The PDK used here is ASAP7 with modified .lib files: the timing, capacitance and power values were changed, while the .lef, .gds and wire RC files are unchanged. All results below are for the modified .lib, and differ from what the original PDK gives.

==> src/rtl/flit_mux_if.sv <==
// ---------------------------------------------------------------------------
// flit_mux_if
// Bundle of the flit_mux data-path signals: two input flit ports, the one-hot
// port select, and the single output flit port.
//
// Flow control: valid-only. A flit is transferred in every cycle where its
// valid bit is 1. There is no ready signal, so the consumer of
// odata/ovalid/ovch must accept every flit presented with ovalid = 1.
//
// Signals
//   idata_0 / ivalid_0 / ivch_0  flit, valid, VC id from input port 0
//   idata_1 / ivalid_1 / ivch_1  flit, valid, VC id from input port 1
//   sel                          one-hot port select (only bits [1:0] decoded)
//   odata / ovalid / ovch        selected flit, valid, VC id
//
// Modports
//   master  traffic source/sink side (drives inputs and sel, observes outputs)
//   slave   the multiplexer itself
// ---------------------------------------------------------------------------
interface flit_mux_if #(
  parameter int DATA_W = 67,
  parameter int VCH_W  = 1,
  parameter int SEL_W  = 5
);
  logic [DATA_W-1:0] idata_0;
  logic              ivalid_0;
  logic [VCH_W-1:0]  ivch_0;
  logic [DATA_W-1:0] idata_1;
  logic              ivalid_1;
  logic [VCH_W-1:0]  ivch_1;
  logic [SEL_W-1:0]  sel;
  logic [DATA_W-1:0] odata;
  logic              ovalid;
  logic [VCH_W-1:0]  ovch;

  modport master (
    output idata_0, ivalid_0, ivch_0,
    output idata_1, ivalid_1, ivch_1,
    output sel,
    input  odata, ovalid, ovch
  );

  modport slave (
    input  idata_0, ivalid_0, ivch_0,
    input  idata_1, ivalid_1, ivch_1,
    input  sel,
    output odata, ovalid, ovch
  );
endinterface

==> src/rtl/flit_mux.sv <==
// ---------------------------------------------------------------------------
// flit_mux
// Two-input flit multiplexer for the router crossbar/output stage. The one-hot
// select picks port 0 or port 1 and the whole flit tuple (data, valid, VC id)
// of that port is forwarded unmodified. Optional output register.
//
// Ports
//   clk  rising-edge clock (unused when REG_OUT = 0)
//   rst  asynchronous active-high reset, clears the output register
//        (unused when REG_OUT = 0)
//   fm   flit_mux_if.slave: idata_*/ivalid_*/ivch_* in, sel in,
//        odata/ovalid/ovch out
//
// Parameters
//   DATA_W   flit width (top 3 bits carry the flit type, rest payload)
//   VCH_W    VC id width
//   SEL_W    select width; only sel[1:0] is decoded
//   REG_OUT  1 = registered outputs, 1-cycle latency; 0 = combinational
// ---------------------------------------------------------------------------
module flit_mux #(
  parameter int DATA_W  = 67,
  parameter int VCH_W   = 1,
  parameter int SEL_W   = 5,
  parameter bit REG_OUT = 1'b1
) (
  input  logic      clk,
  input  logic      rst,
  flit_mux_if.slave fm
);

  logic [DATA_W-1:0] mux_data;
  logic              mux_valid;
  logic [VCH_W-1:0]  mux_vch;

  // Whole-tuple select: each arm takes all three fields from one port so
  // fields of different ports can never be mixed. None-hot and multi-hot
  // selects forward an all-zero, invalid flit rather than X.
  always_comb begin
    mux_data  = '0;
    mux_valid = 1'b0;
    mux_vch   = '0;
    case (fm.sel[1:0])
      2'b01: begin
        mux_data  = fm.idata_0;
        mux_valid = fm.ivalid_0;
        mux_vch   = fm.ivch_0;
      end
      2'b10: begin
        mux_data  = fm.idata_1;
        mux_valid = fm.ivalid_1;
        mux_vch   = fm.ivch_1;
      end
      default: begin
        mux_data  = '0;
        mux_valid = 1'b0;
        mux_vch   = '0;
      end
    endcase
  end

  generate
    if (REG_OUT) begin : g_reg_out
      // Capture every cycle; a select change simply takes effect at the next
      // edge, there is no locking on packet boundaries.
      always_ff @(posedge clk or posedge rst) begin
        if (rst) begin
          fm.odata  <= '0;
          fm.ovalid <= 1'b0;
          fm.ovch   <= '0;
        end else begin
          fm.odata  <= mux_data;
          fm.ovalid <= mux_valid;
          fm.ovch   <= mux_vch;
        end
      end
    end else begin : g_comb_out
      assign fm.odata  = mux_data;
      assign fm.ovalid = mux_valid;
      assign fm.ovch   = mux_vch;

      // Combinational build has no state, so clock and reset are sunk here.
      logic unused_clk_rst;
      assign unused_clk_rst = clk ^ rst;
    end

    if (SEL_W > 2) begin : g_sel_hi
      // Select bits for the other router ports are deliberately ignored.
      logic unused_sel_hi;
      assign unused_sel_hi = ^fm.sel[SEL_W-1:2];
    end
  endgenerate

endmodule

==> src/flat_wrapper.sv <==
// flat-port wrapper written by rule: the top's interface ports become plain ports
module flit_mux_flat 
#(
  parameter int DATA_W  = 67,
  parameter int VCH_W   = 1,
  parameter int SEL_W   = 5,
  parameter bit REG_OUT = 1'b1
)
  (clk, rst, fm_idata_0, fm_ivalid_0, fm_ivch_0, fm_idata_1, fm_ivalid_1, fm_ivch_1, fm_sel, fm_odata, fm_ovalid, fm_ovch);
  flit_mux_if #(.DATA_W(DATA_W), .VCH_W(VCH_W), .SEL_W(SEL_W)) fm_i ();
  input  logic clk;
  input  logic rst;
  input wire logic [$bits(fm_i.idata_0)-1:0] fm_idata_0;
  input wire logic [$bits(fm_i.ivalid_0)-1:0] fm_ivalid_0;
  input wire logic [$bits(fm_i.ivch_0)-1:0] fm_ivch_0;
  input wire logic [$bits(fm_i.idata_1)-1:0] fm_idata_1;
  input wire logic [$bits(fm_i.ivalid_1)-1:0] fm_ivalid_1;
  input wire logic [$bits(fm_i.ivch_1)-1:0] fm_ivch_1;
  input wire logic [$bits(fm_i.sel)-1:0] fm_sel;
  output wire logic [$bits(fm_i.odata)-1:0] fm_odata;
  output wire logic [$bits(fm_i.ovalid)-1:0] fm_ovalid;
  output wire logic [$bits(fm_i.ovch)-1:0] fm_ovch;
  assign fm_i.idata_0 = fm_idata_0;
  assign fm_i.ivalid_0 = fm_ivalid_0;
  assign fm_i.ivch_0 = fm_ivch_0;
  assign fm_i.idata_1 = fm_idata_1;
  assign fm_i.ivalid_1 = fm_ivalid_1;
  assign fm_i.ivch_1 = fm_ivch_1;
  assign fm_i.sel = fm_sel;
  assign fm_odata = fm_i.odata;
  assign fm_ovalid = fm_i.ovalid;
  assign fm_ovch = fm_i.ovch;
  flit_mux #(.DATA_W(DATA_W), .VCH_W(VCH_W), .SEL_W(SEL_W), .REG_OUT(REG_OUT)) u_core (.clk(clk), .rst(rst), .fm(fm_i));
endmodule
==> config.mk <==
export PLATFORM = asap7
export DESIGN_NAME = flit_mux_flat
export DESIGN_NICKNAME = d
export VERILOG_FILES = /design/src/rtl/flit_mux_if.sv /design/src/rtl/flit_mux.sv /design/src/flat_wrapper.sv
export SDC_FILE = /design/constraint.sdc
export NUM_CORES = 1
export LEC_CHECK = 0
export BC_NLDM_LIB_FILES = /design/modified/asap7sc7p5t_AO_RVT_FF_nldm_211120.lib /design/modified/asap7sc7p5t_INVBUF_RVT_FF_nldm_220122.lib /design/modified/asap7sc7p5t_OA_RVT_FF_nldm_211120.lib /design/modified/asap7sc7p5t_SIMPLE_RVT_FF_nldm_211120.lib /design/modified/asap7sc7p5t_SEQ_RVT_FF_nldm_220123.lib
export BUFFER_PORTS_ARGS = -buffer_cell BUFx2_ASAP7_75t_R
export CAP_MARGIN = 20
export CORE_MARGIN = 0.5
export CORE_UTILIZATION = 37
export CORNER = BC
export CTS_CLUSTER_SIZE = 25
export DETAILED_ROUTE_END_ITERATION = 12
export GPL_ROUTABILITY_DRIVEN = 0
export GPL_TIMING_DRIVEN = 0
export PLACE_DENSITY = 0.74
export REMOVE_ABC_BUFFERS = 1
export SYNTH_ARGS = -nofsm -noshare
export SYNTH_HDL_FRONTEND = slang
export SYNTH_SLANG_ARGS = --single-unit
==> constraint.sdc <==
# times in ps, capacitances in fF
create_clock -name clk -period 80 [get_ports clk]
set_input_delay 4 -clock clk [delete_from_list [all_inputs] [get_ports clk]]
set_output_delay 4 -clock clk [all_outputs]
set_load 0.5 [all_outputs]
==> asap7_excerpts/config.mk <==
# Some lines of asap7/config.mk
# A value set with ?= is a default, which the design's own settings replace.
export DONT_USE_CELLS          = *x1p*_ASAP7* *xp*_ASAP7*
export DONT_USE_CELLS          += SDF* ICG*
export MIN_ROUTING_LAYER       ?= M2
export MIN_CLK_ROUTING_LAYER   ?= M4
export MAX_ROUTING_LAYER       ?= M7
==> asap7_excerpts/tech.lef <==
# Some lines of asap7/lef/asap7_tech_1x_201209.lef
LAYER M1
  TYPE ROUTING ;
  DIRECTION VERTICAL ;
  PITCH 0.036 ;
  WIDTH 0.018 ;
END M1
LAYER M2
  TYPE ROUTING ;
  DIRECTION HORIZONTAL ;
  WIDTH 0.018 ;
  PITCH 0.045 0.036 ;
END M2
LAYER M3
  TYPE ROUTING ;
  DIRECTION VERTICAL ;
  PITCH 0.036 ;
  WIDTH 0.018 ;
END M3
LAYER M4
  TYPE ROUTING ;
  DIRECTION HORIZONTAL ;
  PITCH 0.048 ;
  WIDTH 0.024 ;
END M4
LAYER M5
  TYPE ROUTING ;
  DIRECTION VERTICAL ;
  PITCH 0.048 ;
  WIDTH 0.024 ;
END M5
LAYER M6
  TYPE ROUTING ;
  DIRECTION HORIZONTAL ;
  PITCH 0.064 ;
  WIDTH 0.032 ;
END M6
LAYER M7
  TYPE ROUTING ;
  DIRECTION VERTICAL ;
  PITCH 0.064 ;
  WIDTH 0.032 ;
  TYPE ROUTING ;
  DIRECTION VERTICAL ;
END M7
# Some lines of asap7/lef/asap7sc7p5t_28_R_1x_220121a.lef
SITE asap7sc7p5t
  CLASS CORE ;
  SIZE 0.054 BY 0.270 ;
END asap7sc7p5t
==> asap7_excerpts/setRC.tcl <==
# Some lines of asap7/setRC.tcl
# kohm/um and fF/um, for estimates until the routed wires are extracted.
set_layer_rc -layer M2 -resistance 4.62311E-02 -capacitance 1.84542E-01
set_layer_rc -layer M3 -resistance 3.63251E-02 -capacitance 1.53955E-01
set_layer_rc -layer M4 -resistance 2.03083E-02 -capacitance 1.89434E-01
set_layer_rc -layer M5 -resistance 1.93005E-02 -capacitance 1.71593E-01
set_layer_rc -layer M6 -resistance 1.18619E-02 -capacitance 1.76146E-01
set_layer_rc -layer M7 -resistance 1.25311E-02 -capacitance 1.47030E-01
set_wire_rc -signal -resistance 3.23151E-02 -capacitance 1.73323E-01
set_wire_rc -clock -resistance 5.13971E-02 -capacitance 1.44549E-01
==> asap7_excerpts/modified/cells.lib <==
/* modified .lib: these are not the original PDK's values */
/* An excerpt, not the whole library; the values are the modified ones that the flow read. Cells:
   for some kinds of gate, the type with the most instances after synthesis. Some cells of the worst
   setup path after layout are included. Some of that path's arcs have their delay table, with only
   the index points near the path's slews and loads. The other tables are samples, cut to their
   first index points. Units and nominal conditions, the same in each file, are given once. Other
   cells, attributes and tables are omitted. */
/* /design/modified/asap7sc7p5t_AO_RVT_FF_nldm_211120.lib (modified) */
library (asap7sc7p5t_AO_RVT_FF_nldm_211120) {
  delay_model : table_lookup;
  capacitive_load_unit (1,ff);
  leakage_power_unit : "1pW";
  time_unit : "1ps";
  voltage_unit : "1V";
  input_threshold_pct_fall : 50;
  input_threshold_pct_rise : 50;
  nom_voltage : 0.77;
  output_threshold_pct_fall : 50;
  output_threshold_pct_rise : 50;
  slew_lower_threshold_pct_fall : 10;
  slew_lower_threshold_pct_rise : 10;
  slew_upper_threshold_pct_fall : 90;
  slew_upper_threshold_pct_rise : 90;
  lu_table_template (delay_template_7x7_x1) {
    variable_1 : input_net_transition;
    variable_2 : total_output_net_capacitance;
  }
  power_lut_template (power_template_7x7_x1) {
    variable_1 : input_transition_time;
    variable_2 : total_output_net_capacitance;
  }
  cell (AO22x1_ASAP7_75t_R) {
    area : 0.13122;
    leakage_power () {
      value : 48.158;
    }
    pin (Y) {
      direction : output;
      function : "(A1 * A2) + (B1 * B2)";
      timing () {
        related_pin : "A1";
        timing_sense : positive_unate;
        timing_type : combinational;
        cell_rise (delay_template_7x7_x1) {
          index_1 ("5, 10");
          index_2 ("0.72, 1.44, 2.88");
          values ( \
            "16.8937, 19.5951, 24.2566", \
            "17.9405, 20.6384, 25.2997" \
          );
        }
      }
      internal_power () {
        related_pin : "B2";
        when : "(!A1 * !A2 * B1)";
        rise_power (power_template_7x7_x1) {
          index_1 ("5, 10, 20");
          index_2 ("0.72, 1.44");
          values ( \
            "0.134843, 0.140357", \
            "0.130268, 0.13546", \
            "0.126215, 0.129687" \
          );
        }
      }
    }
    pin (A1) {
      direction : input;
      capacitance : 0.357004;
      rise_capacitance : 0.357004;
      fall_capacitance : 0.356803;
    }
    pin (A2) {
      direction : input;
      capacitance : 0.38794;
      rise_capacitance : 0.383177;
      fall_capacitance : 0.38794;
    }
    pin (B1) {
      direction : input;
      capacitance : 0.377958;
      rise_capacitance : 0.377958;
      fall_capacitance : 0.373493;
    }
    pin (B2) {
      direction : input;
      capacitance : 0.400871;
      rise_capacitance : 0.400871;
      fall_capacitance : 0.400375;
    }
  }
}
/* /design/modified/asap7sc7p5t_INVBUF_RVT_FF_nldm_220122.lib (modified) */
library (asap7sc7p5t_INVBUF_RVT_FF_nldm_211120) {
  lu_table_template (delay_template_7x7_x1) {
    variable_1 : input_net_transition;
    variable_2 : total_output_net_capacitance;
  }
  power_lut_template (power_template_7x7_x1) {
    variable_1 : input_transition_time;
    variable_2 : total_output_net_capacitance;
  }
  cell (BUFx2_ASAP7_75t_R) {
    area : 0.0729;
    leakage_power () {
      value : 51.3174;
    }
    pin (Y) {
      direction : output;
      function : "A";
    }
    pin (A) {
      direction : input;
      capacitance : 0.542419;
      rise_capacitance : 0.542419;
      fall_capacitance : 0.542104;
    }
  }
  cell (BUFx3_ASAP7_75t_R) {
    area : 0.08748;
    pin (Y) {
      direction : output;
      function : "A";
      timing () {
        related_pin : "A";
        timing_sense : positive_unate;
        timing_type : combinational;
        cell_rise (delay_template_7x7_x1) {
          index_1 ("5, 10");
          index_2 ("1.44, 2.88, 5.76");
          values ( \
            "9.16329, 10.4839, 12.7731", \
            "10.371, 11.6743, 13.9549" \
          );
        }
      }
    }
    pin (A) {
      direction : input;
      capacitance : 0.651902;
      rise_capacitance : 0.651764;
      fall_capacitance : 0.651902;
    }
  }
  cell (INVx1_ASAP7_75t_R) {
    area : 0.04374;
    leakage_power () {
      value : 14.3511;
    }
    pin (Y) {
      direction : output;
      function : "!A";
      timing () {
        related_pin : "A";
        timing_sense : negative_unate;
        timing_type : combinational;
        cell_rise (delay_template_7x7_x1) {
          index_1 ("5, 10, 20, 40");
          index_2 ("0.72, 1.44");
          values ( \
            "4.11845, 5.68443", \
            "5.29046, 7.01793", \
            "6.94907, 9.24368", \
            "9.26608, 12.309" \
          );
        }
      }
      internal_power () {
        related_pin : "A";
        rise_power (power_template_7x7_x1) {
          index_1 ("5, 10, 20");
          index_2 ("0.72, 1.44, 2.88");
          values ( \
            "0.234171, 0.241175, 0.246921", \
            "0.225467, 0.229682, 0.233947", \
            "0.228507, 0.230154, 0.231528" \
          );
        }
      }
    }
    pin (A) {
      direction : input;
      capacitance : 0.642693;
      rise_capacitance : 0.642657;
      fall_capacitance : 0.642693;
    }
  }
}
/* /design/modified/asap7sc7p5t_SIMPLE_RVT_FF_nldm_211120.lib (modified) */
library (asap7sc7p5t_SIMPLE_RVT_FF_nldm_250407) {
  lu_table_template (delay_template_7x7) {
    variable_1 : input_net_transition;
    variable_2 : total_output_net_capacitance;
  }
  cell (AND2x4_ASAP7_75t_R) {
    area : 0.1458;
    cell_leakage_power : 67.6297;
    leakage_power () {
      value : 67.6297;
    }
    pin (Y) {
      direction : output;
      function : "(A * B)";
      timing () {
        related_pin : "A";
        timing_sense : positive_unate;
        timing_type : combinational;
        cell_rise (delay_template_7x7) {
          index_1 ("5, 10");
          index_2 ("2.88, 5.76, 11.52");
          values ( \
            "18.2652, 21.4883, 27.0516", \
            "19.5226, 22.7463, 28.3121" \
          );
        }
      }
    }
    pin (A) {
      direction : input;
      capacitance : 1.15086;
      rise_capacitance : 1.15086;
      fall_capacitance : 1.12779;
    }
    pin (B) {
      direction : input;
      capacitance : 1.10905;
      rise_capacitance : 1.10708;
      fall_capacitance : 1.10905;
    }
  }
  cell (NOR2x1_ASAP7_75t_R) {
    area : 0.08748;
    cell_leakage_power : 19.7253;
    leakage_power () {
      value : 19.7253;
    }
    pin (Y) {
      direction : output;
      function : "(!A * !B)";
      timing () {
        related_pin : "A";
        timing_sense : negative_unate;
        timing_type : combinational;
        cell_rise (delay_template_7x7) {
          index_1 ("5, 10");
          index_2 ("0.72, 1.44");
          values ( \
            "5.90341, 7.54702", \
            "6.96379, 8.65986" \
          );
        }
      }
    }
    pin (A) {
      direction : input;
      capacitance : 0.947813;
      rise_capacitance : 0.915893;
      fall_capacitance : 0.947813;
    }
    pin (B) {
      direction : input;
      capacitance : 0.960645;
      rise_capacitance : 0.960645;
      fall_capacitance : 0.95894;
    }
  }
  cell (TIEHIx1_ASAP7_75t_R) {
    area : 0.04374;
    cell_leakage_power : 0.544853;
    leakage_power () {
      value : 0.544853;
    }
    pin (H) {
      direction : output;
      function : "1";
    }
  }
}
/* /design/modified/asap7sc7p5t_SEQ_RVT_FF_nldm_220123.lib (modified) */
library (asap7sc7p5t_SEQ_RVT_FF_nldm_220123) {
  lu_table_template (delay_template_7x7) {
    variable_1 : input_net_transition;
    variable_2 : total_output_net_capacitance;
  }
  power_lut_template (passive_power_template_7x1) {
    variable_1 : input_transition_time;
  }
  cell (DFFASRHQNx1_ASAP7_75t_R) {
    area : 0.37908;
    leakage_power () {
      value : 108.682;
    }
    pin (QN) {
      direction : output;
      function : "IQN";
      timing () {
        related_pin : "CLK";
        timing_sense : non_unate;
        timing_type : rising_edge;
        cell_fall (delay_template_7x7) {
          index_1 ("10, 20, 40");
          index_2 ("0.72, 1.44");
          values ( \
            "36.5324, 40.2988", \
            "39.2225, 42.9829", \
            "43.2066, 46.9639" \
          );
        }
      }
    }
    pin (CLK) {
      direction : input;
      capacitance : 0.39749;
      rise_capacitance : 0.39749;
      fall_capacitance : 0.397337;
      internal_power () {
        when : "(!D * !RESETN * !SETN * !QN)";
        rise_power (passive_power_template_7x1) {
          index_1 ("5, 10");
          values ( \
            "0.39471, 0.388999" \
          );
        }
      }
    }
    pin (D) {
      direction : input;
      capacitance : 0.492509;
      rise_capacitance : 0.492509;
      fall_capacitance : 0.490204;
    }
    pin (RESETN) {
      direction : input;
      capacitance : 0.634298;
      rise_capacitance : 0.634298;
      fall_capacitance : 0.632239;
    }
    pin (SETN) {
      direction : input;
      capacitance : 0.919923;
      rise_capacitance : 0.918067;
      fall_capacitance : 0.919923;
    }
    ff (IQN,IQNN) {
      clear : "!SETN";
      clocked_on : "CLK";
      next_state : "!D";
      preset : "!RESETN";
    }
  }
}
# results with the modified .lib
# After elaboration in Yosys (flattened, before gate mapping)
# Cells that the tools add are included.
[totals] register_bits=69 inputBits=145 output_inout_bits=69 wordCells=8
[op_classes] n_mux=3 eq_ne=2
[ops] cell="case mux 67 bit (2 select lines)" n=1
[ops] cell="case mux 1 bit (2 select lines)" n=2
[ops] cell="equality test 2 x 1 -> 1 bit (second input constant)" n=1
[ops] cell="equality test 2 bit (second input constant)" n=1

# Logic depth before layout (Yosys ltp)
[depth] ltp_word=2 depth_mapped=5

# Worst setup path after synthesis
# Ideal clock, no wire load.
[synth_timing] path_type="input port to flip-flop" startpoint="input fm_sel[0]" endpoint="register, netlist name u_core.fm.odata[55]" stages=5 arrival_ps=67.7 slack_ps=-1.8 path_buffers=2 cell_sequence="INVx2 > AND2x4 > BUFx3 > BUFx6f > AO22x2"
[synth_between] elab_chain_cells=2 elab_cells_between_ends=3
[synth_rtl] element="start: declaration" line="flat_wrapper.sv:19" source="input wire logic [$bits(fm_i.sel)-1:0] fm_sel;"
[synth_rtl] element="equality test 2 bit / equality test 2 x 1 -> 1 bit (equally long branches)" line="flit_mux.sv:42" source="case (fm.sel[1:0])"
[synth_rtl] element="case mux 67 bit (2 select lines) *" line="flit_mux.sv:42"
[synth_rtl] element="named net u_core.mux_data[55]" line="flit_mux.sv:31" source="logic [DATA_W-1:0] mux_data;"
# The timed path passes the listed nets; every way through them passes the cells marked *.

# Final worst setup path
[layout_timing] startpoint="register, netlist name u_core.fm.odata[60]" endpoint="output fm_odata[60]"
[layout_rtl] element="end: declaration" line="flat_wrapper.sv:20" source="output wire logic [$bits(fm_i.odata)-1:0] fm_odata;"
# No word-level cell between the ends.

# The excerpt's cells in the synthesized netlist
[synth_cells_by_type] cell="INVx1" n=70 total_area_um2=3.062
[synth_cells_by_type] cell="DFFASRHQNx1" n=69 total_area_um2=26.157
[synth_cells_by_type] cell="AO22x1" n=59 total_area_um2=7.742
[synth_cells_by_type] cell="BUFx2" n=11 total_area_um2=0.802
[synth_cells_by_type] cell="BUFx3" n=2 total_area_um2=0.175
[synth_cells_by_type] cell="AND2x4" n=1 total_area_um2=0.146
[synth_cells_by_type] cell="NOR2x1" n=1 total_area_um2=0.087
[synth_cells_by_type] cell="TIEHIx1" n=1 total_area_um2=0.044
[synth_cells_by_type] cell="types not in the excerpt (3)" n=12 total_area_um2=1.662
[synth_cells_by_type] cell="total" n=226 total_area_um2=39.876

# Worst setup path after layout, arc by arc
# Extracted parasitics: loads include the wires, and delays are computed at the effective capacitance, not at the whole load.
[layout_launch] path_type="flip-flop to output port" launch_clock_arrival_ps=32.8
[layout_path_arcs] cell="DFFASRHQNx1" pins="CLK->QN" edge_in_out="rise->fall" input_wire_delay_ps=0.0 input_slew_ps=15.6 load_cap_fF=1.11 cell_delay_ps=40.0 t_out_ps=72.8
[layout_path_arcs] cell="INVx1" pins="A->Y" edge_in_out="fall->rise" input_wire_delay_ps=0.2 input_slew_ps=16.2 load_cap_fF=0.73 cell_delay_ps=6.3 t_out_ps=79.3
[layout_path_arcs] cell="BUFx3" pins="A->Y" edge_in_out="rise->rise" input_wire_delay_ps=0.0 input_slew_ps=7.3 load_cap_fF=0.86 cell_delay_ps=9.2 t_out_ps=88.5
[layout_capture] arrival_ps=88.6 required_ps=76.0 slack_ps=-12.6

# results with the modified .lib
==> impl_metrics.yaml <==
clock_network:
  cts.sink_count: 69
  cts_max_level: 3
  cts_root_buffer: "BUFx2_ASAP7_75t_R"
  worst_setup_hold_path_clk_slew_ps: 16
  clk_buf_depth: 2
  tritoncts_clock_tree: "done"
  post_cts_setup_bufs: 0
  cts_made_buffers: 9
worst_setup_path:
  critical_path_class: "reg -> out"
  cp_top_family: "flip-flops"
  timing.critical_path.to_type: "output port"
  cp_slowest_stage_delay_ps: 40
  crit_arrival_ps: 89
  slowest_cell_on_the_critical_path: "DFFASRHQNx1_ASAP7_75t_R"
  worst_setup_path_start_kind: "flop"
  worstPathBufferInverterCount: 2
  critical_path.max_fanout: 1
  cp_cell_sequence: "INVx1, BUFx3"
  cp_data_required_time_ps: 76
yosys:
  combinational_family_with_the_most_area_after_synthesis: "compound AO/OA/AOI/OAI gates"
  syn_avg_cell_area_um2: 0.176
  netlist.top_cell.by_area: "DFFASRHQNx1_ASAP7_75t_R"
  post_synth_instance_area_um2: 39.9
  synth.yosys.seq_area_share_pct: 65.6
  postSynthCellCount: 226
  yosys_register_bits: 69
  ys_types: 11
  synth_adder_area_share_pct: 0
  synth_simple_gate_area_share_pct: 0.585
  syn_warnings: 1
  synth_area_leaders: "DFFASRHQNx1_ASAP7_75t_R 66%, AO22x1_ASAP7_75t_R 19%, INVx1_ASAP7_75t_R 7.7%, AO22x2_ASAP7_75t_R 3.7%, BUFx2_ASAP7_75t_R 2.0%"
  compound_gate_portion_of_the_synthesized_area_pct: 23.1
  netlist.area_leader.share_pct: 65.6
  synth-xor-area-share_pct: 0
drt:
  detailroute.wirelength.m3_um: 761
  ant_nets: 0
  routed_wire_length_per_instance_um: 1.58
  route.layer.m2.wl_um: 354
  initialDrtViolationCount: 57
  remaining_drc_errors: 0
  vias: 4565
  avgViaCountPerCell: 5.40
  drt_pass1_iterations: 2
  total_wirelength_mm: 1.34
  detailroute.wirelength.m4_um: 130
timing:
  setup-violations-final: 94
  relSlewSlack_pct: 65.9
  grt_setup_unrepaired: "true"
  max_freq_ghz: 10.8
  final.setup.worst_slack_ps: -12.6
  drv_slew: 0
  hold_ws_ps: -17.3
  finalHoldViolCount: 64
  fin_crit_sh_pct: 116
  period_needed_ps: 92.6
  worst_slew_pin_slew_ps: 109
layout:
  stdcell_count: 845
  multi_input_area_um2: 9.81
  num_antenna_cells: 0
  n_fill_cell: 426
  area_growth_syn_to_layout_pct: 104
  register_area_um2: 26.2
  drive_above_1_share_pct: 65.3
  mostFrequentLayoutCell: "BUFx2_ASAP7_75t_R"
  layout.cells.most_common_list: "413 x BUFx2_ASAP7_75t_R, 70 x INVx1_ASAP7_75t_R, 69 x BUFx3_ASAP7_75t_R, 69 x DFFASRHQNx1_ASAP7_75t_R, 69 x TIEHIx1_ASAP7_75t_R"
  finish.utilization_pct: 76.8
  num-nets-final: 910
die:
  die_w_um: 11.4
  coreArea_um2: 106
  initial_utilization_pct: 37.7
  std_cell_rows: 38
  die_height_um: 11.4
  boundary_pin_count: 214
  fp.dieArea_um2: 130
placement:
  io_buffer_count: 210
  dpl.hpwl_um: 672
  place.detailed.instances: 568
status:
  status: "finished, violations left"
  failing_checks: "negative hold slack, negative setup slack"
pwr:
  power_density_cells_mw_per_mm2: 31500
  leakage_nw: 21.3
  worst_supply_voltage_drop_on_vdd_mv: 13.6
global_routing:
  grt_usage_pct: 9.90
  first_global_vias: 3861
  grt_max_degree: 70
  grt-ovfl-total: 0
  grt_pass1_wl_mm: 1.60
run:
  drv_cap: 0
min_path:
  min_path_type: "in -> reg"
==> path summary, 6_finish.rpt <==
kind	startpoint	endpoint	slack (ps)	cells after the start
max	u_core.fm.odata[60]$_DFF_PP0_	fm_odata[60]	-13	2
min	fm_idata_1[25]	u_core.fm.odata[25]$_DFF_PP0_	-17	2
max in group asynchronous	rst	u_core.fm.odata[45]$_DFF_PP0_	36	3
min in group asynchronous	rst	u_core.fm.odata[38]$_DFF_PP0_	-9	2
==> flip-flops by register name, indices dropped and copies added (netlist names) <==
name / count
u_core.fm.ovch: 1
u_core.fm.odata: 67
u_core.fm.ovalid: 1
==> layer usage <==
layer	GRT usage, %	vias up	share of wire (%)
M1	-	1743	-
M2	16.4	2301	26
M3	23.0	380	57
M4	3.61	141	9.7
M7	0	-	0
M5	5.05	0	6.9
M6	0	0	0
==> synthesized netlist by cell type <==
cell / number
AND2x4_ASAP7_75t_R: 1
DFFASRHQNx1_ASAP7_75t_R: 69
BUFx3_ASAP7_75t_R: 2
AO22x1_ASAP7_75t_R: 59
BUFx6f_ASAP7_75t_R: 1
INVx2_ASAP7_75t_R: 1
BUFx2_ASAP7_75t_R: 11
TIEHIx1_ASAP7_75t_R: 1
NOR2x1_ASAP7_75t_R: 1
INVx1_ASAP7_75t_R: 70
AO22x2_ASAP7_75t_R: 10
==> what timing repair did <==
action                                  CTS  global route
hold buffers                            118           142
endpoints found under the hold margin    89            89
resized for setup                        71             1
endpoints found under the setup margin  138            88
pin swaps                                 0             1
cloned                                    0             2
==> layout make-up <==
type | instances | share of cell area, %
Tie cell | 69 | 3.71
Tap cell | 76 | 2.73
Clock inverter | 2 | 0.143
Multi-Input combinational cell | 73 | 12.1
Clock buffer | 13 | 1.29
Sequential cell | 69 | 32.2
Inverter | 71 | 3.84
Timing Repair Buffer | 472 | 44.0
==> where the power goes <==
| group | switching (mW) | total, mW | internal, mW | leakage, nW |
|---|---|---|---|---|
| Combinational | 0.269 | 0.751 | 0.482 | 16.5 |
| Clock | 0.360 | 0.593 | 0.234 | 0.426 |
| Sequential | 0.0254 | 1.22 | 1.19 | 4.31 |
| Total | 0.654 | 2.56 | 1.91 | 21.3 |
==> stage by stage <==
stage	TNS, ps	setup slack [ps]	total power, mW	area (um^2)
detailed placement	-5004	-76.4	1.68	59.8
global route	-1109	-18.1	2.64	81.3
finish	-822	-12.6	2.56	81.3
CTS	-761	-12.7	2.39	70.6
floorplan	-2384	-35.3	1.42	41.7
global placement	-6621	-70.8	1.66	59.3
==> logic make-up (layout without fill, tap and decap cells) <==
family,count (synthesis),after routing
buf+inv,85,558
simple gates,2,4
flops,69,69
compound gates,69,69
other cells,1,69
Power figures use the tool's default switching activity.
